===== config.mk =====
export PLATFORM = asap7
export DESIGN_NAME = instr_sequencer
export DESIGN_NICKNAME = d
export VERILOG_FILES = /design/src/rtl/instr_sequencer_pkg.sv /design/src/rtl/instr_sequencer_mem.sv /design/src/rtl/instr_sequencer.sv
export SDC_FILE = /design/constraint.sdc
export NUM_CORES = 1
export LEC_CHECK = 0
export BUFFER_PORTS_ARGS = -buffer_cell BUFx3_ASAP7_75t_R
export CAP_MARGIN = 20
export CORE_ASPECT_RATIO = 0.6
export CORE_MARGIN = 1.5
export CORE_UTILIZATION = 55
export CORNER = BC
export CTS_CLUSTER_SIZE = 10
export DETAILED_ROUTE_END_ITERATION = 10
export PLACE_DENSITY = 0.77
export SYNTH_ARGS = -nofsm -noshare
export SYNTH_HDL_FRONTEND = slang
export SYNTH_SLANG_ARGS = --single-unit

===== constraint.sdc =====
# times in ps, capacitances in fF
create_clock -name clk -period 260 [get_ports clk]
set_input_delay 0 -clock clk [delete_from_list [all_inputs] [get_ports clk]]
set_output_delay 0 -clock clk [all_outputs]
set_load 1 [all_outputs]

===== src/rtl/instr_sequencer_pkg.sv =====
// Shared definitions for the program sequencer: widths, instruction field layout,
// state and mode encodings.
package instr_sequencer_pkg;

    localparam int unsigned INSTR_W       = 16;
    localparam int unsigned NIB_W         = 4;
    localparam int unsigned DEF_DEPTH     = 8;
    localparam int unsigned DEF_PC_W      = 3;
    localparam int unsigned DEF_EXEC_WAIT = 2;

    // Instruction field positions as seen by the datapath
    localparam int unsigned OPC_MSB = 15;
    localparam int unsigned OPC_LSB = 12;
    localparam int unsigned RD1_MSB = 11;
    localparam int unsigned RD1_LSB = 8;
    localparam int unsigned RD2_MSB = 7;
    localparam int unsigned RD2_LSB = 4;
    localparam int unsigned WR_MSB  = 3;
    localparam int unsigned WR_LSB  = 0;

    localparam logic [2:0] ST_IDLE  = 3'd0;
    localparam logic [2:0] ST_FETCH = 3'd1;
    localparam logic [2:0] ST_EXEC  = 3'd2;
    localparam logic [2:0] ST_WRITE = 3'd3;
    localparam logic [2:0] ST_PAUSE = 3'd4;
    localparam logic [2:0] ST_HALT  = 3'd5;

    typedef enum logic [2:0] {
        S_IDLE  = ST_IDLE,
        S_FETCH = ST_FETCH,
        S_EXEC  = ST_EXEC,
        S_WRITE = ST_WRITE,
        S_PAUSE = ST_PAUSE,
        S_HALT  = ST_HALT
    } state_e;

    typedef enum logic {
        MODE_RUN  = 1'b0,
        MODE_STEP = 1'b1
    } mode_e;

endpackage


===== src/rtl/instr_sequencer_mem.sv =====
// Program store: DEPTH x DATA_W words, synchronous write, asynchronous read.
module instr_mem #(
    parameter int unsigned DEPTH  = 8,
    parameter int unsigned ADDR_W = 3,
    parameter int unsigned DATA_W = 16
) (
    input  logic              clk,
    input  logic              we,
    input  logic [ADDR_W-1:0] waddr,
    input  logic [DATA_W-1:0] wdata,
    input  logic [ADDR_W-1:0] raddr,
    output logic [DATA_W-1:0] rdata
);

    logic [DATA_W-1:0] mem_q [DEPTH];

    always_ff @(posedge clk) begin
        if (we) begin
            mem_q[waddr] <= wdata;
        end
    end

    assign rdata = mem_q[raddr];

endmodule


===== src/rtl/instr_sequencer.sv =====
// Program sequencer: assembles 16-bit words from switch nibbles into a small program,
// then issues them to the datapath with a settle delay and a one-cycle write strobe.
module instr_sequencer
    import instr_sequencer_pkg::*;
#(
    parameter int unsigned DEPTH     = DEF_DEPTH,
    parameter int unsigned PC_W      = DEF_PC_W,
    parameter int unsigned EXEC_WAIT = DEF_EXEC_WAIT
) (
    input  logic               clk,
    input  logic               rst,
    input  logic               load_nibble,
    input  logic [3:0]         nibble,
    input  logic               run,
    input  logic               step,
    input  logic               clear,
    input  logic               alu_overflow,
    output logic [15:0]        instruction,
    output logic               write_pulse,
    output logic [PC_W-1:0]    pc,
    output logic [PC_W:0]      prog_len,
    output logic [1:0]         nib_cnt,
    output logic               busy,
    output logic               halted,
    output logic               done
);

    localparam int unsigned WAIT_W = $clog2(EXEC_WAIT + 1);
    localparam int unsigned ASM_W  = INSTR_W - NIB_W;

    state_e               state_q, state_d;
    mode_e                mode_q, mode_d;
    logic [PC_W-1:0]      pc_q, pc_d;
    logic [PC_W:0]        prog_len_q, prog_len_d;
    logic [1:0]           nib_cnt_q, nib_cnt_d;
    logic [ASM_W-1:0]     asm_q, asm_d;
    logic [WAIT_W-1:0]    wait_q, wait_d;
    logic [INSTR_W-1:0]   instr_q, instr_d;
    logic                 write_pulse_q, write_pulse_d;
    logic                 busy_q, busy_d;
    logic                 halted_q, halted_d;
    logic                 done_q, done_d;

    logic                 mem_we;
    logic [PC_W-1:0]      mem_waddr;
    logic [INSTR_W-1:0]   mem_wdata;
    logic [INSTR_W-1:0]   mem_rdata;

    logic                 prog_full;
    logic                 last_instr;

    assign prog_full  = (prog_len_q == (PC_W+1)'(DEPTH));
    assign last_instr = ({1'b0, pc_q} == (prog_len_q - (PC_W+1)'(1)));

    instr_mem #(
        .DEPTH  (DEPTH),
        .ADDR_W (PC_W),
        .DATA_W (INSTR_W)
    ) u_mem (
        .clk    (clk),
        .we     (mem_we),
        .waddr  (mem_waddr),
        .wdata  (mem_wdata),
        .raddr  (pc_q),
        .rdata  (mem_rdata)
    );

    always_ff @(posedge clk) begin
        if (rst) begin
            state_q       <= S_IDLE;
            mode_q        <= MODE_RUN;
            pc_q          <= '0;
            prog_len_q    <= '0;
            nib_cnt_q     <= '0;
            asm_q         <= '0;
            wait_q        <= '0;
            instr_q       <= '0;
            write_pulse_q <= 1'b0;
            busy_q        <= 1'b0;
            halted_q      <= 1'b0;
            done_q        <= 1'b0;
        end else begin
            state_q       <= state_d;
            mode_q        <= mode_d;
            pc_q          <= pc_d;
            prog_len_q    <= prog_len_d;
            nib_cnt_q     <= nib_cnt_d;
            asm_q         <= asm_d;
            wait_q        <= wait_d;
            instr_q       <= instr_d;
            write_pulse_q <= write_pulse_d;
            busy_q        <= busy_d;
            halted_q      <= halted_d;
            done_q        <= done_d;
        end
    end

    always_comb begin
        state_d       = state_q;
        mode_d        = mode_q;
        pc_d          = pc_q;
        prog_len_d    = prog_len_q;
        nib_cnt_d     = nib_cnt_q;
        asm_d         = asm_q;
        wait_d        = wait_q;
        instr_d       = instr_q;
        write_pulse_d = 1'b0;
        halted_d      = halted_q;
        done_d        = done_q;
        mem_we        = 1'b0;
        mem_waddr     = prog_len_q[PC_W-1:0];
        mem_wdata     = {asm_q, nibble};

        unique case (state_q)
            S_IDLE: begin
                // The fourth nibble goes straight into memory alongside the three held ones
                if (load_nibble && !prog_full) begin
                    asm_d = {asm_q[ASM_W-NIB_W-1:0], nibble};
                    if (nib_cnt_q == 2'd3) begin
                        mem_we     = 1'b1;
                        prog_len_d = prog_len_q + (PC_W+1)'(1);
                        nib_cnt_d  = 2'd0;
                    end else begin
                        nib_cnt_d  = nib_cnt_q + 2'd1;
                    end
                end
                if (clear) begin
                    done_d = 1'b0;
                end
                if ((run || step) && (prog_len_q != '0)) begin
                    state_d = S_FETCH;
                    mode_d  = run ? MODE_RUN : MODE_STEP;
                    pc_d    = '0;
                    done_d  = 1'b0;
                end
            end
            S_FETCH: begin
                instr_d = mem_rdata;
                wait_d  = WAIT_W'(EXEC_WAIT);
                state_d = S_EXEC;
            end
            S_EXEC: begin
                if (wait_q <= WAIT_W'(1)) begin
                    state_d       = S_WRITE;
                    write_pulse_d = 1'b1;
                end else begin
                    wait_d = wait_q - WAIT_W'(1);
                end
            end
            S_WRITE: begin
                if (alu_overflow) begin
                    state_d  = S_HALT;
                    halted_d = 1'b1;
                end else if (last_instr) begin
                    state_d = S_IDLE;
                    done_d  = 1'b1;
                    pc_d    = '0;
                end else begin
                    pc_d    = pc_q + PC_W'(1);
                    state_d = (mode_q == MODE_RUN) ? S_FETCH : S_PAUSE;
                end
            end
            S_PAUSE: begin
                if (run || step) begin
                    state_d = S_FETCH;
                    if (run) begin
                        mode_d = MODE_RUN;
                    end
                end else if (clear) begin
                    state_d = S_IDLE;
                    pc_d    = '0;
                end
            end
            S_HALT: begin
                if (clear) begin
                    state_d  = S_IDLE;
                    pc_d     = '0;
                    halted_d = 1'b0;
                end
            end
            default: begin
                state_d = S_IDLE;
            end
        endcase

        busy_d = (state_d == S_FETCH) || (state_d == S_EXEC) || (state_d == S_WRITE);
    end

    assign instruction = instr_q;
    assign write_pulse = write_pulse_q;
    assign pc          = pc_q;
    assign prog_len    = prog_len_q;
    assign nib_cnt     = nib_cnt_q;
    assign busy        = busy_q;
    assign halted      = halted_q;
    assign done        = done_q;

endmodule


==> reports/qor.log, run 1 <==
INFO  power          ir_worst_vdd=6890uV
INFO  yosys          synthDominantAreaCellType=DFFHQNx1_ASAP7_75t_R
INFO  sta            drv_slew=0
INFO  worst_setup_path setup.reg_to_reg.worst_slack=12ps
INFO  cts            cts.reportedPaths.clkPinSlew=14ps
INFO  floorplan      floorplan.core_area=217um2
INFO  sta            number_of_setup_violations_in_the_final_report=0
INFO  worst_setup_path slowest_cp_cell=DFFHQNx1_ASAP7_75t_R
INFO  yosys          synth_ff_type=DFFHQNx1_ASAP7_75t_R
INFO  place          place_hpwl=1.63mm
INFO  power          design_power_total=0.00253W
INFO  detailed_routing m4_length=354um
INFO  sta            worst-slew-pin-transition=132ps
INFO  cts            tritoncts.num_buffers=17
INFO  floorplan      boundaryPins=40
INFO  worst_setup_path critical_path.max_fanout=27
INFO  cts            cts.repair.resized=0
INFO  yosys          yosysTopAreaCellShare=0.419
INFO  detailed_routing first_iter_violations=256
INFO  yosys          yosys.cell_types.count=32
INFO  cells_and_area finish.instance_area=134um2
INFO  detailed_routing routed_wl=2.51mm
INFO  floorplan      initial_utilization=0.560
INFO  sta            hold_viol=0
INFO  cts            cts_num_sinks=175
INFO  sta            setup_tns=0ps
INFO  run            timing.max_cap.violations=0
INFO  cells_and_area areaGrowthSynthToFinish=10.1%
INFO  floorplan      design.die.area=323um2
INFO  yosys          syn-num-nets=986
INFO  yosys          synth-seq-area-share=0.419
INFO  global_routing globalRouteOverflowTotal=0
INFO  sta            max_freq=4.03GHz
INFO  cells_and_area nets=1,037
INFO  worst_setup_path crit_path_largest_cell_delay=52ps
INFO  cells_and_area post_route_cells_drive_above_1_share=0.367
INFO  cts            cts_tree=done
INFO  sta            fin_worst_skew=8.23ps
INFO  cells_and_area num-fill-cells=1,079
INFO  detailed_routing wl_per_cell=2.24um
INFO  yosys          syn-instance-count=975
INFO  sta            holdWs=4.95ps
INFO  place          number_of_buffer_cells_added_on_primary_ports=39
INFO  floorplan      die_w=22.2um
INFO  place          dp_worst_setup_slack=20.9ps
INFO  detailed_routing wl_m2=1.07mm
INFO  cells_and_area antenna_cells=0
INFO  worst_setup_path crit_path_frequent_cell=NAND2x1_ASAP7_75t_R
INFO  global_routing vias_in_the_first_global_route=7,368
INFO  yosys          netlist_area=122um2
INFO  detailed_routing routed.top_layer=M5
INFO  hold_path      hold_class=input pin to flip-flop
INFO  status         run_status=finished, final reports clean
INFO  worst_setup_path path_class=flip-flop to flip-flop
INFO  yosys          netlist_top_cells_area=DFFHQNx1_ASAP7_75t_R, NAND2x1_ASAP7_75t_R, OA21x2_ASAP7_75t_R, OA211x2_ASAP7_75t_R, BUFx2_ASAP7_75t_R
INFO  worst_setup_path worst-endpoint-required=319ps
INFO  sta            rsz0062_at_grt=false
INFO  sta            normalized_max_slew_margin=0.588
INFO  yosys          post_synth.cell_area_avg=0.125um2
INFO  floorplan      placementRows=42
INFO  floorplan      die-height=14.5um
INFO  detailed_routing via_per_inst=7.66
INFO  global_routing grt_first_pass_wirelength=3.87mm
INFO  detailed_routing dr_total_vias=8,602
INFO  power          leakage=102nW
INFO  detailed_routing drt-pass1-iter-count=6
INFO  worst_setup_path path_cells=NAND2x1 -> OA31x2 -> AND3x1 -> NAND2x2 -> NAND2x1 -> OA21x2 -> BUFx2
INFO  global_routing global_route.usage.total=0.0952
INFO  cts            max-clock-path-buffers=2
INFO  worst_setup_path arrival=306ps
INFO  global_routing grt_start_max_net_pins=81
INFO  place          gp_congestion=0.576
INFO  detailed_routing antenna_violating_nets_post_route=0
INFO  cts            cts_root_buf=BUFx4_ASAP7_75t_R
INFO  yosys          ys_ff_latch=175
INFO  worst_setup_path worstSetupStartpointType=flip-flop
INFO  sta            post-route-period-util=0.954
INFO  place          placedInstanceArea=125um2
INFO  cts            clock_tree.htree_level_count=4
INFO  yosys          synth.most_common_cell=NAND2x1_ASAP7_75t_R
INFO  yosys          post_synth_most_frequent_cells=NAND2x1_ASAP7_75t_R, DFFHQNx1_ASAP7_75t_R, OA21x2_ASAP7_75t_R
INFO  yosys          synth_async_sr_flop_share=0
INFO  worst_setup_path worst_setup_path_end_kind=flip-flop
INFO  cts            clock_latency=68ps
INFO  yosys          yosysWarnings=1
INFO  detailed_routing route.m3.wl=1.03mm
INFO  sta            finalCriticalPeriod=248ps
INFO  sta            layout_setup_ws=12.1ps
INFO  power          pwr_density_cell=18,900nW/um2
INFO  detailed_routing drt_drc_violations_left=0
==> through the flow <==
stage          cells   util
3_3_place_gp    1051  0.574
3_5_place_dp    1051  0.574
4_1_cts         1123  0.617
2_1_floorplan    975      -
5_1_grt         1123  0.617
6_report        1123  0.617
==> worst max-delay path, delay by kind of cell, from the launching register on <==
kind                   cells  cell delay, ps
AND/OR/NAND/NOR            4             109
AO/OA/AOI/OAI              2              57
flip-flops                 1              52
buffers and inverters      1              14
==> timing repair <==
action,in CTS,in global routing
hold buffers,40,0
hold endpoints to repair,46,0
setup buffers,0,0
==> per-layer routing <==
metal  track usage  up-vias
M1               -     3324
M2           0.254     4623
M3           0.158      591
M4          0.0376       64
M5          0.0198        0
M6               0        0
M7               0        -
==> logic make-up after synthesis <==
| group | share of synthesized area |
|---|---|
| compound gates | 0.242 |
| xor+xnor | 0.00790 |
| buf+inv | 0.0936 |
| flops | 0.419 |
| simple gates | 0.238 |
==> cell type report <==
cell class                 instances  area, um2  area share
inverter                         113       4.96      0.0370
multi-input combinational        608       59.4       0.443
sequential                       175       51.1       0.381
clock inverter                     6      0.787     0.00587
clock buffer                      26       5.76      0.0429
tap                               84       2.45      0.0183
timing repair buffer             111       9.77      0.0728
==> registers in the layout (all words and copies together) (netlist names) <==
signal	flops
u_mem.mem_q	128
instruction	16
asm_q	12
prog_len	4
pc	3
state_q	3
nib_cnt	2
wait_q	2
busy	1
done	1
halted	1
mode_q	1
write_pulse	1
==> cells in the final DEF, fill, tap and decap left out, drive strengths merged, types with 2 or more instances in the layout <==
cell      n
NAND2   183
DFFHQN  175
BUF     137
INV     118
OA21    113
OA211    79
AO21     53
AND3     42
OR3      40
AND2     30
AOI21    21
NOR2     10
AND4      6
OR4       5
OR2       5
XNOR2     4
OAI21     4
OR5       3
XOR2      2
==> power breakdown <==
part           internal, W  leakage [nW]  switching (W)  total (W)
Sequential         0.00111          26.5      0.0000557    0.00117
Clock             0.000646          6.03       0.000407    0.00105
Combinational     0.000194          69.4       0.000115   0.000309
Total              0.00195           102       0.000578    0.00253
==> worst paths after layout <==
path,start,to,cells after the start
min reg2reg,u_mem.mem_q[6][4]$_DFFE_PP_,u_mem.mem_q[6][4]$_DFFE_PP_,1
max,prog_len[0]$_SDFFE_PP0P_,u_mem.mem_q[0][1]$_DFFE_PP_,7
min,clear,state_q[2]$_SDFF_PP0_,7
max reg2reg,prog_len[0]$_SDFFE_PP0P_,u_mem.mem_q[0][1]$_DFFE_PP_,7
Note: power is estimated with default switching activity, not from simulation.
==> run 2, diff against run 1 <==
--- a/config.mk
+++ b/config.mk
@@ -9,11 +9,11 @@
 export CAP_MARGIN = 20
 export CORE_ASPECT_RATIO = 0.6
 export CORE_MARGIN = 1.5
-export CORE_UTILIZATION = 55
+export CORE_UTILIZATION = 35
 export CORNER = BC
 export CTS_CLUSTER_SIZE = 10
 export DETAILED_ROUTE_END_ITERATION = 10
-export PLACE_DENSITY = 0.77
+export PLACE_DENSITY = 0.55
 export SYNTH_ARGS = -nofsm -noshare
 export SYNTH_HDL_FRONTEND = slang
 export SYNTH_SLANG_ARGS = --single-unit
==> run 2 against run 1 <==
Non-clock buffer count up 5. Critical endpoint is now u_mem.mem_q[1][6]$_DFFE_PP_. Wire length up 6.9%. Utilization down 22 points. Setup slack improved by 0.085 ps. Critical path type unchanged. Die area is 46% higher.
==> reports/qor.log, run 2 (synthesis gave the netlist of run 1 again) <==
INFO  status         run_status=finished, final reports clean
INFO  cts            cts_num_sinks=175 [unchanged]
INFO  worst_setup_path ff2ff_path_depth=6 [-1]
INFO  cts            clock_tree.htree_level_count=4 [unchanged]
INFO  global_routing vias_in_the_first_global_route=7,167 [-2.7%]
INFO  sta            layout_setup_ws=12.1ps [+0.0847 ps]
INFO  cells_and_area mostFrequentLayoutCells=NAND2x1_ASAP7_75t_R, DFFHQNx1_ASAP7_75t_R, OA21x2_ASAP7_75t_R
INFO  power          pwr_density_cell=20,300nW/um2 [+7.6%]
INFO  sta            normalized_max_slew_margin=0.507 [-0.0808]
INFO  detailed_routing antenna_violating_nets_post_route=0 [unchanged]
INFO  detailed_routing drt-pass1-iter-count=3 [-3]
INFO  floorplan      boundaryPins=40 [unchanged]
INFO  sta            finalCriticalPeriod=248ps [-0.0847 ps]
INFO  sta            max_freq=4.03GHz [about the same]
INFO  worst_setup_path crit_cells=6 [-1]
INFO  floorplan      floorplan.core_area=344um2 [+58%]
INFO  global_routing grt_first_pass_wirelength=4.02mm [+4.0%]
INFO  cts            tritoncts.num_buffers=17 [unchanged]
INFO  detailed_routing first_iter_violations=142 [-45%]
INFO  cts            cts_tree=done
INFO  sta            fin_worst_skew=7.52ps [-0.711 ps]
INFO  place          gp_congestion=0.542 [-6.0%]
INFO  floorplan      design.die.area=473um2 [+46%]
INFO  sta            setup_tns=0ps [unchanged]
INFO  worst_setup_path slowest_cp_cell=DFFHQNx1_ASAP7_75t_R
INFO  detailed_routing via_per_inst=7.44 [-2.8%]
INFO  worst_setup_path critical_path.max_fanout=22 [-19%]
INFO  cells_and_area finalCoreUtilization=0.398 [-0.219]
INFO  global_routing globalRouteOverflowTotal=0 [unchanged]
INFO  global_routing global_route.usage.total=0.0687 [-0.0265]
INFO  worst_setup_path arrival=297ps [-9 ps]
INFO  power          ir_worst_vdd=6420uV [-6.8%]
INFO  worst_setup_path worst-endpoint-required=309ps [-9 ps]
INFO  sta            drv_slew=0 [unchanged]
INFO  cts            clock_latency=62ps [-6 ps]
INFO  power          leakage=104nW [+2.4%]
INFO  run            timing.max_cap.violations=0 [unchanged]
INFO  detailed_routing wl_per_cell=2.33um [+4.4%]
INFO  cts            cts_root_buf=BUFx8_ASAP7_75t_R
INFO  hold_path      hold_class=input pin to flip-flop
INFO  detailed_routing routed_wl=2.69mm [+6.9%]
INFO  cells_and_area nets=1,042 [+0.48%]
INFO  worst_setup_path rr_startpoint=state_q[1]$_SDFF_PP0_
INFO  sta            rsz0062_at_grt=false
INFO  place          number_of_buffer_cells_added_on_primary_ports=39 [unchanged]
INFO  cts            cts.reportedPaths.clkPinSlew=12ps [-3 ps]
INFO  worst_setup_path path_class=flip-flop to flip-flop
INFO  worst_setup_path worstSetupStartpointType=flip-flop
INFO  worst_setup_path path_cells=AND4x1 -> OA31x2 -> AND3x1 -> AND3x1 -> BUFx6f -> OA21x2
INFO  cells_and_area antenna_cells=0 [unchanged]
INFO  cells_and_area num-fill-cells=1,634 [+51%]
INFO  worst_setup_path critical_path_buf_inv_count=1 [unchanged]
INFO  sta            hold_viol=0 [unchanged]
INFO  cts            cts_setup_buffers=0 [unchanged]
INFO  floorplan      placementRows=53 [+26%]
INFO  cells_and_area areaGrowthSynthToFinish=12.3%
INFO  worst_setup_path worstSetupStartpoint=state_q[1]$_SDFF_PP0_
INFO  place          place_hpwl=1.82mm [+11%]
INFO  global_routing grt_start_max_net_pins=37 [-54%]
INFO  cells_and_area largest_register=u_mem.mem_q
INFO  cells_and_area mostFrequentLayoutCell=NAND2x1_ASAP7_75t_R
INFO  floorplan      initial_utilization=0.354 [-0.206]
INFO  detailed_routing drt_drc_violations_left=0 [unchanged]
INFO  sta            post-route-period-util=0.953 [about the same]
INFO  sta            holdWs=3.18ps [-1.77 ps]
INFO  cells_and_area largest_register_ff_count=128 [unchanged]
INFO  sta            worst-slew-pin-transition=158ps [+25.9 ps]
INFO  place          dp_worst_setup_slack=23.0ps [+2.02 ps]
INFO  detailed_routing dr_total_vias=8,560 [-0.49%]
INFO  cts            max-clock-path-buffers=2 [unchanged]
INFO  worst_setup_path crit_path_frequent_cell=AND3x1_ASAP7_75t_R
INFO  floorplan      die_w=27.1um [+22%]
INFO  worst_setup_path worst_setup_path_end_kind=flip-flop
INFO  worst_setup_path endpoint=u_mem.mem_q[1][6]$_DFFE_PP_
INFO  sta            number_of_setup_violations_in_the_final_report=0 [unchanged]
INFO  worst_setup_path crit_family=simple AND/OR/NAND/NOR gates
INFO  worst_setup_path crit_path_largest_cell_delay=39ps [-13 ps]
INFO  worst_setup_path setup.reg_to_reg.worst_slack=12ps [about the same]
INFO  worst_setup_path crit-reg2reg-capture=u_mem.mem_q[1][6]$_DFFE_PP_
INFO  floorplan      die-height=17.4um [+20%]
INFO  cells_and_area post_route_cells_drive_above_1_share=0.370 [+0.00303]
==> run 2: what timing repair did <==
item / CTS / global route
hold endpoints to repair: 45 / 0
hold buffers: 37 / 0
gates resized for setup: 0 / 0
==> run 2: power by group <==
part / internal [W] / total (W) / switching (W)
clock: 0.000854 / 0.00130 / 0.000447
sequential: 0.00112 / 0.00117 / 0.0000549
combinational: 0.000194 / 0.000307 / 0.000113
==> run 2: worst min path at each step <==
stage	start	slack [ps]	cells past startpoint	endpoint
after floorplan	rst	-5	1	busy$_SDFF_PP0_
after global routing	alu_overflow	2	6	halted$_SDFFE_PP0P_
after global placement	rst	11	2	busy$_SDFF_PP0_
final	nibble[2]	3	5	u_mem.mem_q[2][2]$_DFFE_PP_
after detailed placement	rst	11	2	busy$_SDFF_PP0_
after CTS	alu_overflow	0.2	6	halted$_SDFFE_PP0P_
==> run 2: worst reg2reg max path: stages (launching register included) <==
cell                  delay, ps
DFFHQNx1_ASAP7_75t_R         39
AND4x1_ASAP7_75t_R           30
OA31x2_ASAP7_75t_R           32
AND3x1_ASAP7_75t_R           28
AND3x1_ASAP7_75t_R           37
BUFx6f_ASAP7_75t_R           25
OA21x2_ASAP7_75t_R           47
==> run 2: final cells by class <==
type / instances / area [um2] / share of cell area
clock inverter: 3 / 0.467 / 0.00341
inverter: 113 / 4.96 / 0.0362
tap: 106 / 3.09 / 0.0226
multi-input combinational: 608 / 59.4 / 0.434
clock buffer: 29 / 7.81 / 0.0571
timing repair buffer: 116 / 10.0 / 0.0732
sequential: 175 / 51.1 / 0.373
==> run 2: per-stage QoR <==
stage               instance area [um2]  total power (W)  cells
global placement                    126          0.00149   1081
detailed placement                  126          0.00149   1081
CTS                                 137          0.00279   1150
finish                              137          0.00278   1150
global route                        137          0.00284   1150
floorplan                           122          0.00146    975
==> run 2: per-layer routing <==
| metal | part of all wire | GRT usage | up-vias | routed length [um] |
|---|---|---|---|---|
| M5 | 0.012 | 0.0108 | 0 | 31 |
| M2 | 0.53 | 0.204 | 4821 | 1440 |
| M3 | 0.38 | 0.103 | 372 | 1020 |
| M6 | 0 | 0 | 0 | 0 |
| M7 | 0 | 0 | - | 0 |
| M4 | 0.072 | 0.0204 | 33 | 194 |
| M1 | - | - | 3334 | - |
